### src/rtl/rsm_pkg.sv
`default_nettype none
// ============================================================================
// rsm_pkg : shared encodings for the simple RISC machine front end
// Rev 1.0
// ============================================================================
package rsm_pkg;

    localparam logic [2:0] OP_MOV  = 3'b110;
    localparam logic [2:0] OP_ALU  = 3'b101;
    localparam logic [1:0] OPX_IMM = 2'b10;
    localparam logic [1:0] OPX_REG = 2'b00;

    localparam logic [2:0] NSEL_RN = 3'b100;
    localparam logic [2:0] NSEL_RD = 3'b010;
    localparam logic [2:0] NSEL_RM = 3'b001;

    localparam int INSTR_W  = 16;
    localparam int OPC_LSB  = 13;
    localparam int OPX_LSB  = 11;
    localparam int RN_LSB   = 8;
    localparam int RD_LSB   = 5;
    localparam int SH_LSB   = 3;
    localparam int RM_LSB   = 0;
    localparam int IMM8_MSB = 7;

    typedef enum logic [1:0] {
        ST_IDLE  = 2'd0,
        ST_START = 2'd1,
        ST_BUSY  = 2'd2
    } issue_state_t;

    function automatic logic is_legal(input logic [INSTR_W-1:0] instr);
        logic [2:0] opc;
        logic [1:0] opx;
        opc = instr[OPC_LSB +: 3];
        opx = instr[OPX_LSB +: 2];
        return (opc == OP_ALU) ||
               ((opc == OP_MOV) && ((opx == OPX_IMM) || (opx == OPX_REG)));
    endfunction

endpackage
`default_nettype wire

### src/rtl/instr_issue_if.sv
`default_nettype none
// ============================================================================
// instr_issue_if : loader, controller handshake and decoded-field bundle
// Rev 1.0
// ============================================================================
interface instr_issue_if #(
    parameter int CW = 8
);
    logic          in_valid;
    logic          in_ready;
    logic [15:0]   in_instr;
    logic          w;
    logic [2:0]    nsel;
    logic          s;
    logic [2:0]    opcode;
    logic [1:0]    op;
    logic [1:0]    shift;
    logic [15:0]   sximm8;
    logic [2:0]    readnum;
    logic [2:0]    writenum;
    logic          busy;
    logic          err;
    logic [CW-1:0] retired;

    modport master (
        input  in_valid, in_instr, w, nsel,
        output in_ready, s, opcode, op, shift, sximm8,
               readnum, writenum, busy, err, retired
    );

    modport slave (
        output in_valid, in_instr, w, nsel,
        input  in_ready, s, opcode, op, shift, sximm8,
               readnum, writenum, busy, err, retired
    );
endinterface
`default_nettype wire

### src/rtl/instr_fifo.sv
`default_nettype none
// ============================================================================
// instr_fifo : power-of-two circular instruction queue with occupancy count
// Rev 1.0
// ============================================================================
module instr_fifo #(
    parameter int DEPTH = 4,
    parameter int WIDTH = 16
) (
    input  logic                     clk,
    input  logic                     reset,
    input  logic                     push,
    input  logic                     pop,
    input  logic [WIDTH-1:0]         din,
    output logic [WIDTH-1:0]         dout,
    output logic [$clog2(DEPTH):0]   count,
    output logic                     full,
    output logic                     empty
);
    localparam int            AW         = $clog2(DEPTH);
    localparam logic [AW:0]   FULL_COUNT = (AW+1)'(DEPTH);

    logic [WIDTH-1:0] r_mem [DEPTH];
    logic [AW-1:0]    r_wr_ptr;
    logic [AW-1:0]    r_rd_ptr;
    logic [AW:0]      r_count;

    always_ff @(posedge clk) begin
        if (push) begin
            r_mem[r_wr_ptr] <= din;
        end
    end

    // Pointers wrap naturally because DEPTH is a power of two.
    always_ff @(posedge clk) begin
        if (reset) begin
            r_wr_ptr <= '0;
            r_rd_ptr <= '0;
            r_count  <= '0;
        end else begin
            if (push) begin
                r_wr_ptr <= r_wr_ptr + 1'b1;
            end
            if (pop) begin
                r_rd_ptr <= r_rd_ptr + 1'b1;
            end
            if (push && !pop) begin
                r_count <= r_count + 1'b1;
            end else if (!push && pop) begin
                r_count <= r_count - 1'b1;
            end
        end
    end

    assign dout  = r_mem[r_rd_ptr];
    assign count = r_count;
    assign full  = (r_count == FULL_COUNT);
    assign empty = (r_count == '0);
endmodule
`default_nettype wire

### src/rtl/vDFF.sv
`default_nettype none
// ============================================================================
// vDFF : plain N-bit rising-edge register, no reset
// Rev 1.0
// ============================================================================
module vDFF #(
    parameter int N = 1
) (
    input  logic         clk,
    input  logic [N-1:0] D,
    output logic [N-1:0] Q
);
    always_ff @(posedge clk) begin
        Q <= D;
    end
endmodule
`default_nettype wire

### src/rtl/instr_issue.sv
`default_nettype none
// ============================================================================
// instr_issue : queues instructions, decodes IR and issues via the s/w handshake
// Rev 1.0
// ============================================================================
module instr_issue
    import rsm_pkg::*;
#(
    parameter int DEPTH = 4,
    parameter int CW    = 8
) (
    input  logic               clk,
    input  logic               reset,
    instr_issue_if.master      bus
);
    localparam int                 AW        = $clog2(DEPTH);
    localparam logic [AW:0]        CNT_FULL  = (AW+1)'(DEPTH);

    logic [15:0]   w_head;
    logic [AW:0]   w_count;
    logic          w_full;
    logic          w_empty;
    logic          w_push;
    logic          w_pop;
    logic          w_load;
    logic          w_retire;
    logic          w_err;
    logic          w_head_ok;
    logic [1:0]    w_state_bits;
    issue_state_t  w_state;
    issue_state_t  w_state_next;
    logic [15:0]   r_ir;
    logic [CW-1:0] r_retired;

    assign w_push      = bus.in_valid && !w_full;
    assign bus.in_ready = (w_count != CNT_FULL);

    instr_fifo #(
        .DEPTH (DEPTH),
        .WIDTH (16)
    ) u_fifo (
        .clk   (clk),
        .reset (reset),
        .push  (w_push),
        .pop   (w_pop),
        .din   (bus.in_instr),
        .dout  (w_head),
        .count (w_count),
        .full  (w_full),
        .empty (w_empty)
    );

    assign w_head_ok = is_legal(w_head);

    vDFF #(.N(2)) u_state (
        .clk (clk),
        .D   (w_state_next),
        .Q   (w_state_bits)
    );
    assign w_state = issue_state_t'(w_state_bits);

    always_comb begin
        w_state_next = w_state;
        w_pop        = 1'b0;
        w_load       = 1'b0;
        w_retire     = 1'b0;
        w_err        = 1'b0;
        if (reset) begin
            w_state_next = ST_IDLE;
        end else begin
            case (w_state)
                ST_IDLE: begin
                    if (!w_empty) begin
                        w_pop = 1'b1;
                        if (w_head_ok) begin
                            w_load       = 1'b1;
                            w_state_next = ST_START;
                        end else begin
                            w_err = 1'b1;
                        end
                    end
                end
                ST_START: begin
                    if (bus.w) begin
                        w_state_next = ST_BUSY;
                    end
                end
                ST_BUSY: begin
                    // Retire and chain straight into the next legal head: no IDLE bubble.
                    if (bus.w) begin
                        w_retire = 1'b1;
                        if (!w_empty && w_head_ok) begin
                            w_pop        = 1'b1;
                            w_load       = 1'b1;
                            w_state_next = ST_START;
                        end else begin
                            w_state_next = ST_IDLE;
                        end
                    end
                end
                default: w_state_next = ST_IDLE;
            endcase
        end
    end

    always_ff @(posedge clk) begin
        if (reset) begin
            r_ir      <= '0;
            r_retired <= '0;
        end else begin
            if (w_load) begin
                r_ir <= w_head;
            end
            if (w_retire) begin
                r_retired <= r_retired + 1'b1;
            end
        end
    end

    assign bus.s       = (w_state == ST_START) && bus.w;
    assign bus.busy    = (w_state != ST_IDLE);
    assign bus.err     = w_err;
    assign bus.retired = r_retired;

    assign bus.opcode  = r_ir[OPC_LSB +: 3];
    assign bus.op      = r_ir[OPX_LSB +: 2];
    assign bus.shift   = r_ir[SH_LSB +: 2];
    assign bus.sximm8  = {{8{r_ir[IMM8_MSB]}}, r_ir[IMM8_MSB:0]};

    always_comb begin
        bus.readnum = 3'd0;
        case (bus.nsel)
            NSEL_RN: bus.readnum = r_ir[RN_LSB +: 3];
            NSEL_RD: bus.readnum = r_ir[RD_LSB +: 3];
            NSEL_RM: bus.readnum = r_ir[RM_LSB +: 3];
            default: bus.readnum = 3'd0;
        endcase
    end
    assign bus.writenum = bus.readnum;
endmodule
`default_nettype wire

### src/flat_wrapper.sv
// flat-port wrapper written by rule: the top's interface ports become plain ports
module instr_issue_flat import rsm_pkg::*;
#(
    parameter int DEPTH = 4,
    parameter int CW    = 8
)
  (clk, reset, bus_in_valid, bus_in_instr, bus_w, bus_nsel, bus_in_ready, bus_s, bus_opcode, bus_op, bus_shift, bus_sximm8, bus_readnum, bus_writenum, bus_busy, bus_err, bus_retired);
  instr_issue_if #(.CW(CW)) bus_i ();
  input  logic clk;
  input  logic reset;
  input wire logic [$bits(bus_i.in_valid)-1:0] bus_in_valid;
  input wire logic [$bits(bus_i.in_instr)-1:0] bus_in_instr;
  input wire logic [$bits(bus_i.w)-1:0] bus_w;
  input wire logic [$bits(bus_i.nsel)-1:0] bus_nsel;
  output wire logic [$bits(bus_i.in_ready)-1:0] bus_in_ready;
  output wire logic [$bits(bus_i.s)-1:0] bus_s;
  output wire logic [$bits(bus_i.opcode)-1:0] bus_opcode;
  output wire logic [$bits(bus_i.op)-1:0] bus_op;
  output wire logic [$bits(bus_i.shift)-1:0] bus_shift;
  output wire logic [$bits(bus_i.sximm8)-1:0] bus_sximm8;
  output wire logic [$bits(bus_i.readnum)-1:0] bus_readnum;
  output wire logic [$bits(bus_i.writenum)-1:0] bus_writenum;
  output wire logic [$bits(bus_i.busy)-1:0] bus_busy;
  output wire logic [$bits(bus_i.err)-1:0] bus_err;
  output wire logic [$bits(bus_i.retired)-1:0] bus_retired;
  assign bus_i.in_valid = bus_in_valid;
  assign bus_i.in_instr = bus_in_instr;
  assign bus_i.w = bus_w;
  assign bus_i.nsel = bus_nsel;
  assign bus_in_ready = bus_i.in_ready;
  assign bus_s = bus_i.s;
  assign bus_opcode = bus_i.opcode;
  assign bus_op = bus_i.op;
  assign bus_shift = bus_i.shift;
  assign bus_sximm8 = bus_i.sximm8;
  assign bus_readnum = bus_i.readnum;
  assign bus_writenum = bus_i.writenum;
  assign bus_busy = bus_i.busy;
  assign bus_err = bus_i.err;
  assign bus_retired = bus_i.retired;
  instr_issue #(.DEPTH(DEPTH), .CW(CW)) u_core (.clk(clk), .reset(reset), .bus(bus_i));
endmodule
### config.mk
export PLATFORM = asap7
export DESIGN_NAME = instr_issue_flat
export DESIGN_NICKNAME = d
export VERILOG_FILES = /design/src/rtl/rsm_pkg.sv /design/src/rtl/instr_issue_if.sv /design/src/rtl/instr_fifo.sv /design/src/rtl/vDFF.sv /design/src/rtl/instr_issue.sv /design/src/flat_wrapper.sv
export SDC_FILE = /design/constraint.sdc
export NUM_CORES = 1
export LEC_CHECK = 0
export BUFFER_PORTS_ARGS = -buffer_cell BUFx2_ASAP7_75t_R
export CAP_MARGIN = 25
export CORE_ASPECT_RATIO = 1.2
export CORE_MARGIN = 0.75
export CORE_UTILIZATION = 50
export CORNER = TC
export CTS_BUF_LIST = BUFx4_ASAP7_75t_R
export DETAILED_ROUTE_END_ITERATION = 10
export PLACE_DENSITY = 0.74
export SYNTH_ARGS = -nofsm -noshare
export SYNTH_HDL_FRONTEND = slang
export SYNTH_HIERARCHICAL = 1
export SYNTH_MINIMUM_KEEP_SIZE = 0
export SYNTH_SLANG_ARGS = --single-unit
### constraint.sdc
# times in ps, capacitances in fF
create_clock -name clk -period 660 [get_ports clk]
set_input_delay 99 -clock clk [delete_from_list [all_inputs] [get_ports clk]]
set_output_delay 99 -clock clk [all_outputs]
set_load 0.5 [all_outputs]
==> reports/metrics.csv, run 1 <==
metric,value,unit
status,"complete, no violations",
maxCapViolCount,0,
wl_m4,85,um
core_region_area,141,um2
start_util,0.506,
routed-wl-m3,505,um
required,561,ps
clock_latency,67,ps
dr.pass1.iters,4,
fin_area,74.7,um2
num_antenna_cells,0,
multi_input_area,32.8,um2
wire_per_inst,1.59,um
cts_setup_buffers,0,
hpwl,784,um
power_frac_seq,0.488,
netlist_instances,568,
hold_end,u_core/u_fifo/r_mem[0][4]$_DFFE_PP_,
clk_pin_slew_worst_paths,31,ps
grt_pass1_vias,4134,
fin_ws,95.6,ps
maxSlewViolCount,0,
period_needed,564,ps
rows,48,
drive_gt1_frac,0.266,
clockBufferDepth,2,
hold_violations,0,
setup.worst_path.end_class,output port,
finalClockSkew,5.73,ps
critPathLaunchType,flip-flop,
critical_path_arrival,465,ps
drt_iter0_markers,95,
root_buffer,BUFx4,
port_buffers,63,
via_count,4369,
postCtsHoldBufs,0,
synth_flop_cell,DFFHQNx1,
die_w,12.4,um
routed_wirelength,1100,um
netlist_area,71.2,um2
fin_tns_setup,0,ps
pin_count,64,
grt_usage,0.0765,
grt_start_max_net_pins,35,
hold_class,in -> reg,
layoutNonFillerInstCount,687,
ys_warn_count,35,
slew_headroom,0.560,
layout_commonest_cell,DFFHQNx1,
die_h,14.6,um
whs,52.9,ps
p_switching,263,uW
cts_tree,done,
internal_power,488,uW
ys_types,35,
syn_avg_cell_area,0.125,um2
sw_frac_of_total,0.350,
grt_first_pass_wirelength,1840,um
seq_area_frac_synth,0.406,
numCtsBuffers,9,
timing.rr.end,u_core/u_fifo/count[1]$_SDFFE_PP0P_,
drt-m2-wl,474,um
die_area,181,um2
r2r_cells,11,
crit_fanout,34,
leakage,61.4,nW
place_area,73.2,um2
hold_depth,2,
overflow,0,
powerDensity,10100,mW/mm2
ys_async_sr_fraction,0,
n_fill_cell,716,
fmax,1.77,GHz
drtAntennaViolNets,0,
mostFrequentLayoutCells,"DFFHQNx1, AO21x1, INVx1",
globalplace.congestion,0.548,
final_util,0.531,
synth_seq_cells,99,
r2r_slack,178,ps
crit_type,reg -> out,
synth_nets,591,
htreeDepth,3,
place_ws,172,ps
period_share,0.855,
dpl.cell_count,671,
vdd.ir_drop.worst,3.23,mV
seqCellArea,28.9,um2
cts_resized,0,
power,752,uW
grt_setup_unrepaired,false,
setup_violations,0,
clock-sinks,99,
p_comb_frac,0.393,
via_per_inst,6.36,
syn2layout_area_growth,4.94,%
fin_nets,609,
drc_errors,0,
hp-start,bus_in_instr[4],
worst_slew_pin_slew,141,ps
p_clk_frac,0.119,
flip-flops by register name (all words and copies together), names as in the netlist, named ones only:
signal                  cells
u_core/r_ir                16
u_core/u_fifo/r_rd_ptr      2
u_core/bus.retired          8
u_core/u_fifo/r_mem        64
u_core/u_state/Q            2
u_core/u_fifo/r_wr_ptr      2
u_core/u_fifo/count         3
worst max-delay path, stage by stage (launching register included):
cell and delay (ps):
DFFHQNx2 119, BUFx3 72, NOR2x1 22, AO21x1 26
AO21x1 24, INVx1 12, AND2x2 26, OR2x2 45
AOI21x1 17, BUFx2 25
cells in the mapped netlist, types with 2 or more instances:
cell | number | area, um2
DFFHQNx1 | 99 | 28.9
AO21x1 | 85 | 7.44
INVx1 | 83 | 3.63
NOR2x1 | 81 | 7.09
BUFx2 | 39 | 2.84
OA211x2 | 22 | 2.57
NAND2x1 | 21 | 1.84
AO21x2 | 14 | 1.43
AND4x1 | 13 | 1.33
AND3x1 | 12 | 1.05
AOI221x1 | 12 | 2.45
AND2x2 | 9 | 0.787
BUFx6f | 8 | 1.17
OAI21x1 | 7 | 0.816
OR3x1 | 7 | 0.612
BUFx3 | 6 | 0.525
OA21x2 | 6 | 0.612
INVx2 | 5 | 0.292
XNOR2x2 | 5 | 0.802
AND3x4 | 4 | 0.816
OR2x2 | 4 | 0.350
OR4x1 | 4 | 0.408
BUFx12f | 3 | 0.787
OA22x2 | 3 | 0.437
OAI22x1 | 3 | 0.437
AOI211x1 | 2 | 0.350
AOI21x1 | 2 | 0.233
INVx3 | 2 | 0.146
metal layers:
metal,up-vias,global-route usage,share of wire
M7,-,0,0
M6,0,0,0
M5,0,0.0250,0.026
M4,29,0.0260,0.078
M3,166,0.150,0.46
M2,2304,0.174,0.43
M1,1870,-,-
cell type report:
class | count | area share
inverter | 90 | 0.0545
clock buffer | 9 | 0.0123
tap | 96 | 0.0375
timing repair buffer | 64 | 0.0627
multi-input combinational | 322 | 0.439
clock inverter | 7 | 0.00722
sequential | 99 | 0.387
power groups by stage:
| stage | Combinational (mW) | Clock [mW] | Sequential, mW |
|---|---|---|---|
| finish | 0.295 | 0.0897 | 0.366 |
| global route | 0.313 | 0.0959 | 0.371 |
| CTS | 0.296 | 0.0911 | 0.367 |
| detailed placement | 0.295 | 0 | 0.375 |
| global placement | 0.291 | 0 | 0.375 |
| floorplan | 0.285 | 0 | 0.363 |
worst max path at each step:
| stage | start | endpoint | slack [ps] |
|---|---|---|---|
| 5_1_grt | flip-flop | bus_err | 76 |
| 4_1_cts | flip-flop | bus_err | 94 |
| 6_report | flip-flop | bus_err | 96 |
| 3_5_place_dp | flip-flop | bus_err | 172 |
| 2_1_floorplan | flip-flop | bus_err | 253 |
| 3_3_place_gp | flip-flop | bus_err | 181 |
cells by family after synthesis:
group           synth area share
compound gates             0.236
xor+xnor                  0.0137
buf+inv                    0.134
flops                      0.406
simple gates               0.212
No activity file was read; power rests on OpenSTA's default activity.
==> run 2, diff against run 1 <==
==> constraint.sdc (replaced) <==
# times in ps, capacitances in fF
create_clock -name clk -period 660 [get_ports clk]
set_input_delay 33 -clock clk [delete_from_list [all_inputs] [get_ports clk]]
set_output_delay 33 -clock clk [all_outputs]
set_load 0.5 [all_outputs]
==> run 2 against run 1 <==
Non-clock buffer count up 16. Register-to-register slack about the same. Total power up 0.29%. Highest routed layer unchanged. Final cell count is 2.2% higher. Critical endpoint unchanged.
==> reports/metrics.csv, run 2 (synthesized netlist as in run 1, its figures left out) <==
metric,value,unit,change
power_frac_seq,0.486,,-0.002
place_area,73.2,um2,unchanged
hpwl,799,um,+1.8%
rows,48,,unchanged
grt_pass1_vias,4325,,+4.6%
numCtsBuffers,9,,unchanged
worst_slew_pin_slew,143,ps,+1.74 ps
largest-register,u_core/u_fifo/r_mem,,
layout_commonest_cell,DFFHQNx1,,
via_count,4435,,+1.5%
drc_errors,0,,unchanged
required,627,ps,+66 ps
root_buffer,BUFx4,,
grt_first_pass_wirelength,1860,um,+1.2%
start_util,0.506,,unchanged
globalplace.congestion,0.561,,+2.5%
p_comb_frac,0.396,,+0.003
routed-wl-m3,526,um,+4.2%
slew_headroom,0.554,,-0.00542
grt_setup_unrepaired,false,,
dr.pass1.iters,3,,-1
drive_gt1_frac,0.284,,+0.0182
overflow,0,,unchanged
setup_violations,0,,unchanged
timing.rr.end,u_core/u_fifo/count[1]$_SDFFE_PP0P_,,
core_region_area,141,um2,unchanged
num_antenna_cells,0,,unchanged
htreeDepth,3,,unchanged
pin_count,64,,unchanged
die_h,14.6,um,unchanged
leakage,62.5,nW,+1.8%
die_area,181,um2,unchanged
r2r_cells,9,,-2
drt-m2-wl,465,um,-1.9%
cts_tree,done,,
via_per_inst,6.32,,-0.66%
hold_violations,0,,unchanged
internal_power,490,uW,+0.21%
grt_start_max_net_pins,35,,unchanged
path_cells,BUFx3 -> NOR2x1 -> AO21x1 -> AO21x1 -> INVx1 -> AND2x2 -> OR2x2 -> AOI21x1 -> BUFx2,,
vdd.ir_drop.worst,3.08,mV,-4.4%
fin_tns_setup,0,ps,unchanged
setup.worst_path.end_class,output port,,
clk_pin_slew_worst_paths,31,ps,about the same
fin_area,75.8,um2,+1.5%
cts_setup_buffers,0,,unchanged
n_fill_cell,707,,-1.3%
grt_usage,0.0762,,-0.000344
critical_path_arrival,459,ps,-6 ps
fmax,2.03,GHz,+15%
port_buffers,63,,unchanged
maxCapViolCount,0,,unchanged
slowest_delay,119,ps,about the same
drtAntennaViolNets,0,,unchanged
mostFrequentLayoutCells,"DFFHQNx1, AO21x1, INVx1",,
path_common_cell,AO21x1,,
hold_depth,3,,+1
crit_fanout,34,,unchanged
clock_latency,66,ps,about the same
fin_nets,625,,+2.6%
p_clk_frac,0.119,,about the same
crit_type,reg -> out,,
maxSlewViolCount,0,,unchanged
wl_m4,90,um,+5.9%
hold_class,in -> reg,,
period_share,0.746,,-0.109
routed_wirelength,1100,um,+0.55%
clock-sinks,99,,unchanged
p_switching,264,uW,+0.44%
syn2layout_area_growth,6.53,%,
drt_iter0_markers,58,,-39%
r2r_slack,177,ps,about the same
status,"complete, no violations",,
largest_reg_flops,64,,unchanged
slowest_stage,DFFHQNx2,,
critPathLaunchType,flip-flop,,
finalClockSkew,4.93,ps,-0.802 ps
period_needed,492,ps,-72.1 ps
sw_frac_of_total,0.350,,+0.000531
powerDensity,9940,mW/mm2,-1.2%
die_w,12.4,um,unchanged
wire_per_inst,1.57,um,-1.6%
clockBufferDepth,2,,unchanged
cp-endpoint,bus_err,,
-- run 2: stage by stage --
step	worst slack [ps]	util	total power [mW]	instances	hold WS [ps]
floorplan	261	-	0.649	568	40.1
global placement	188	0.521	0.667	671	54.8
detailed placement	179	0.521	0.671	671	55.3
CTS	162	0.539	0.757	702	3.65
global route	141	0.539	0.782	702	2.56
finish	168	0.539	0.754	702	4.79
-- run 2: critical path: cells and delay by family, from the launching register on --
family	cells	cell delay, ps
flops	1	119
buf+inv	3	110
simple gates	3	93
compound gates	3	67
-- run 2: timing repair --
item,4_1_cts,5_1_grt
hold buffers,16,0
resized for setup,0,0
setup endpoints to repair,0,0
endpoints found under the hold margin,64,0
-- run 2: how the worst min path moves through the flow --
| stage | start | end | slack [ps] |
|---|---|---|---|
| after floorplan | reset | u_core/u_fifo/r_wr_ptr[1]$_SDFFE_PP0P_ | 40 |
| after global placement | u_core/r_ir[15]$_SDFFE_PP0P_ | u_core/r_ir[15]$_SDFFE_PP0P_ | 55 |
| after detailed placement | u_core/r_ir[15]$_SDFFE_PP0P_ | u_core/r_ir[15]$_SDFFE_PP0P_ | 55 |
| after CTS | bus_in_instr[4] | u_core/u_fifo/r_mem[2][4]$_DFFE_PP_ | 4 |
| after global routing | bus_in_instr[7] | u_core/u_fifo/r_mem[1][7]$_DFFE_PP_ | 3 |
| final | bus_in_instr[4] | u_core/u_fifo/r_mem[0][4]$_DFFE_PP_ | 5 |
-- run 2: routing by layer --
| metal | vias to the layer above | part of all wire | global-route usage |
|---|---|---|---|
| M7 | - | 0 | 0 |
| M3 | 178 | 0.48 | 0.151 |
| M1 | 1901 | - | - |
| M6 | 0 | 0 | 0 |
| M5 | 0 | 0.017 | 0.0193 |
| M4 | 31 | 0.082 | 0.0246 |
| M2 | 2325 | 0.42 | 0.177 |
-- run 2: power by group through the flow --
stage | registers (mW) | logic (mW) | clock network, mW
2_1_floorplan | 0.363 | 0.285 | 0
3_3_place_gp | 0.375 | 0.292 | 0
3_5_place_dp | 0.375 | 0.296 | 0
4_1_cts | 0.367 | 0.299 | 0.0909
5_1_grt | 0.372 | 0.315 | 0.0952
6_report | 0.366 | 0.298 | 0.0894
-- run 2: area by class of cell --
cell class / instances / area, um2 / share of cell area
Multi-Input combinational cell: 322 / 32.8 / 0.433
Tap cell: 96 / 2.80 / 0.0369
Timing Repair Buffer: 80 / 5.85 / 0.0771
Inverter: 90 / 4.07 / 0.0536
Clock buffer: 9 / 0.919 / 0.0121
Clock inverter: 6 / 0.510 / 0.00673
Sequential cell: 99 / 28.9 / 0.381
==> run 3, diff against run 2 <==
--- a/config.mk
+++ b/config.mk
@@ -13,7 +13,7 @@
 export CORNER = TC
 export CTS_BUF_LIST = BUFx4_ASAP7_75t_R
 export DETAILED_ROUTE_END_ITERATION = 10
-export PLACE_DENSITY = 0.74
+export PLACE_DENSITY = 0.76
 export SYNTH_ARGS = -nofsm -noshare
 export SYNTH_HDL_FRONTEND = slang
 export SYNTH_HIERARCHICAL = 1
==> constraint.sdc (replaced) <==
# times in ps, capacitances in fF
create_clock -name clk -period 450 [get_ports clk]
set_input_delay 22.5 -clock clk [delete_from_list [all_inputs] [get_ports clk]]
set_output_delay 22.5 -clock clk [all_outputs]
set_load 0.5 [all_outputs]
==> run 3 against run 2 <==
Die area stayed put. Clock power is 52% higher. Via count increased by 3.7%. Cell area grew 2.2%. Largest cell class unchanged. Final cell count increased by 3.1%. Worst setup slack lost 130 ps. Sequential share of layout area is 0.83 points lower. Wire length grew 1.1%. Highest routed layer unchanged. Worst hold slack better by 0.56 ps. Clock skew down 0.93 ps.
==> reports/metrics.csv, run 3 (synthesized netlist as in run 1, its figures left out) <==
metric,value,unit,change
slew_headroom,0.551,,-0.00294
whs,5.35,ps,+0.556 ps
pin_count,64,,unchanged
r2r_slack,44,ps,-133 ps
drive_gt1_frac,0.309,,+0.0251
numCtsBuffers,9,,unchanged
drtAntennaViolNets,0,,unchanged
hpwl,785,um,-1.8%
maxSlewViolCount,0,,unchanged
critPathLaunchType,flip-flop,,
root_buffer,BUFx4,,
mostFrequentLayoutCells,"DFFHQNx1, BUFx2, AO21x1",,
fin_area,77.5,um2,+2.2%
powerDensity,14400,mW/mm2,+45%
num_antenna_cells,0,,unchanged
dpl.cell_count,675,,+0.60%
required,428,ps,-200 ps
via_per_inst,6.35,,+0.52%
rows,48,,unchanged
grt_start_max_net_pins,34,,-2.9%
htreeDepth,3,,unchanged
power,1.12,mW,+48%
cts_resized,0,,unchanged
routed_wirelength,1110,um,+1.1%
leakage,64.5,nW,+3.1%
clk_pin_slew_worst_paths,29,ps,-2 ps
start_util,0.506,,unchanged
finalClockSkew,4.00,ps,-0.932 ps
maxCapViolCount,0,,unchanged
overflow,0,,unchanged
routed-wl-m3,543,um,+3.2%
largest_reg_flops,64,,unchanged
vdd.ir_drop.worst,4.56,mV,+48%
globalplace.congestion,0.547,,-2.6%
wire_per_inst,1.54,um,-2.0%
clock-sinks,99,,unchanged
grt_pass1_vias,4334,,+0.21%
die_w,12.4,um,unchanged
postCtsHoldBufs,32,,+16
layout_commonest_cell,DFFHQNx1,,
layoutNonFillerInstCount,724,,+3.1%
hold_class,in -> reg,,
crit_type,reg -> out,,
hold_violations,0,,unchanged
status,"complete, no violations",,
die_h,14.6,um,unchanged
grt_setup_unrepaired,false,,
cts_tree,done,,
largest-register,u_core/u_fifo/r_mem,,
cp-endpoint,bus_err,,
cts_setup_buffers,0,,unchanged
core_region_area,141,um2,unchanged
fin_nets,646,,+3.4%
fmax,2.43,GHz,
fin_tns_setup,0,ps,unchanged
via_count,4598,,+3.7%
drc_errors,0,,unchanged
clockBufferDepth,2,,unchanged
die_area,181,um2,unchanged
setup_violations,0,,unchanged
crit_fanout,19,,-44%
clock_latency,67,ps,about the same
wl_m4,95,um,+5.6%
grt_first_pass_wirelength,1870,um,+0.48%
drt_iter0_markers,147,,+150%
place_area,73.6,um2,+0.48%
critical_path_arrival,389,ps,-70 ps
syn2layout_area_growth,8.91,%,
worst_slew_pin_slew,144,ps,+0.942 ps
dr.pass1.iters,3,,unchanged
drt-m2-wl,446,um,-4.1%
grt_usage,0.0784,,+0.00223
r2r_cells,10,,+1
period_needed,412,ps,
timing.rr.end,u_core/u_fifo/count[2]$_SDFFE_PP0P_,,
port_buffers,63,,unchanged
period_share,0.915,,
setup.worst_path.end_class,output port,,
run 3: worst min path at each step:
stage,start,endpoint,cells after the start
floorplan,reset,u_core/u_fifo/r_wr_ptr[1]$_SDFFE_PP0P_,2
detailed placement,bus_in_instr[9],u_core/u_fifo/r_mem[1][9]$_DFFE_PP_,2
finish,reset,u_core/r_ir[15]$_SDFFE_PP0P_,2
global route,reset,u_core/r_ir[11]$_SDFFE_PP0P_,2
global placement,bus_in_instr[10],u_core/u_fifo/r_mem[1][10]$_DFFE_PP_,2
CTS,bus_w,u_core/u_state/Q[1]$_DFF_P_,3
run 3: per-layer routing:
layer  up-vias  part of all wire  global-route usage
M1        1944                 -                   -
M2        2418              0.40               0.172
M3         210              0.49               0.158
M4          26             0.085              0.0258
M5           0             0.025              0.0273
M6           0                 0                   0
M7           -                 0                   0
run 3: power by group:
| part | switching (mW) | total [mW] | internal (mW) |
|---|---|---|---|
| logic | 0.215 | 0.453 | 0.237 |
| registers | 0.0844 | 0.529 | 0.444 |
| clock network | 0.0895 | 0.136 | 0.0466 |
run 3: through the flow:
step            util  setup slack (ps)
6_report       0.551              38.1
5_1_grt        0.551              24.1
4_1_cts        0.551              38.2
3_5_place_dp   0.523              48.9
3_3_place_gp   0.523              58.1
2_1_floorplan      -              50.7
run 3: cell type report:
cell class	instances	area (um2)
Sequential cell	99	28.9
Fill cell	739	63.1
Multi-Input combinational cell	322	32.8
Timing Repair Buffer	101	7.44
Clock inverter	6	0.510
Tap cell	96	2.80
Inverter	90	4.07
Clock buffer	10	1.02
run 3: critical path, stage by stage, from the launching register on:
cell and delay (ps):
DFFHQNx2 101, OA211x2 51, AO21x1 27, INVx1 10, AND3x1 38, OR2x2 52, AOI21x1 18, BUFx2 22
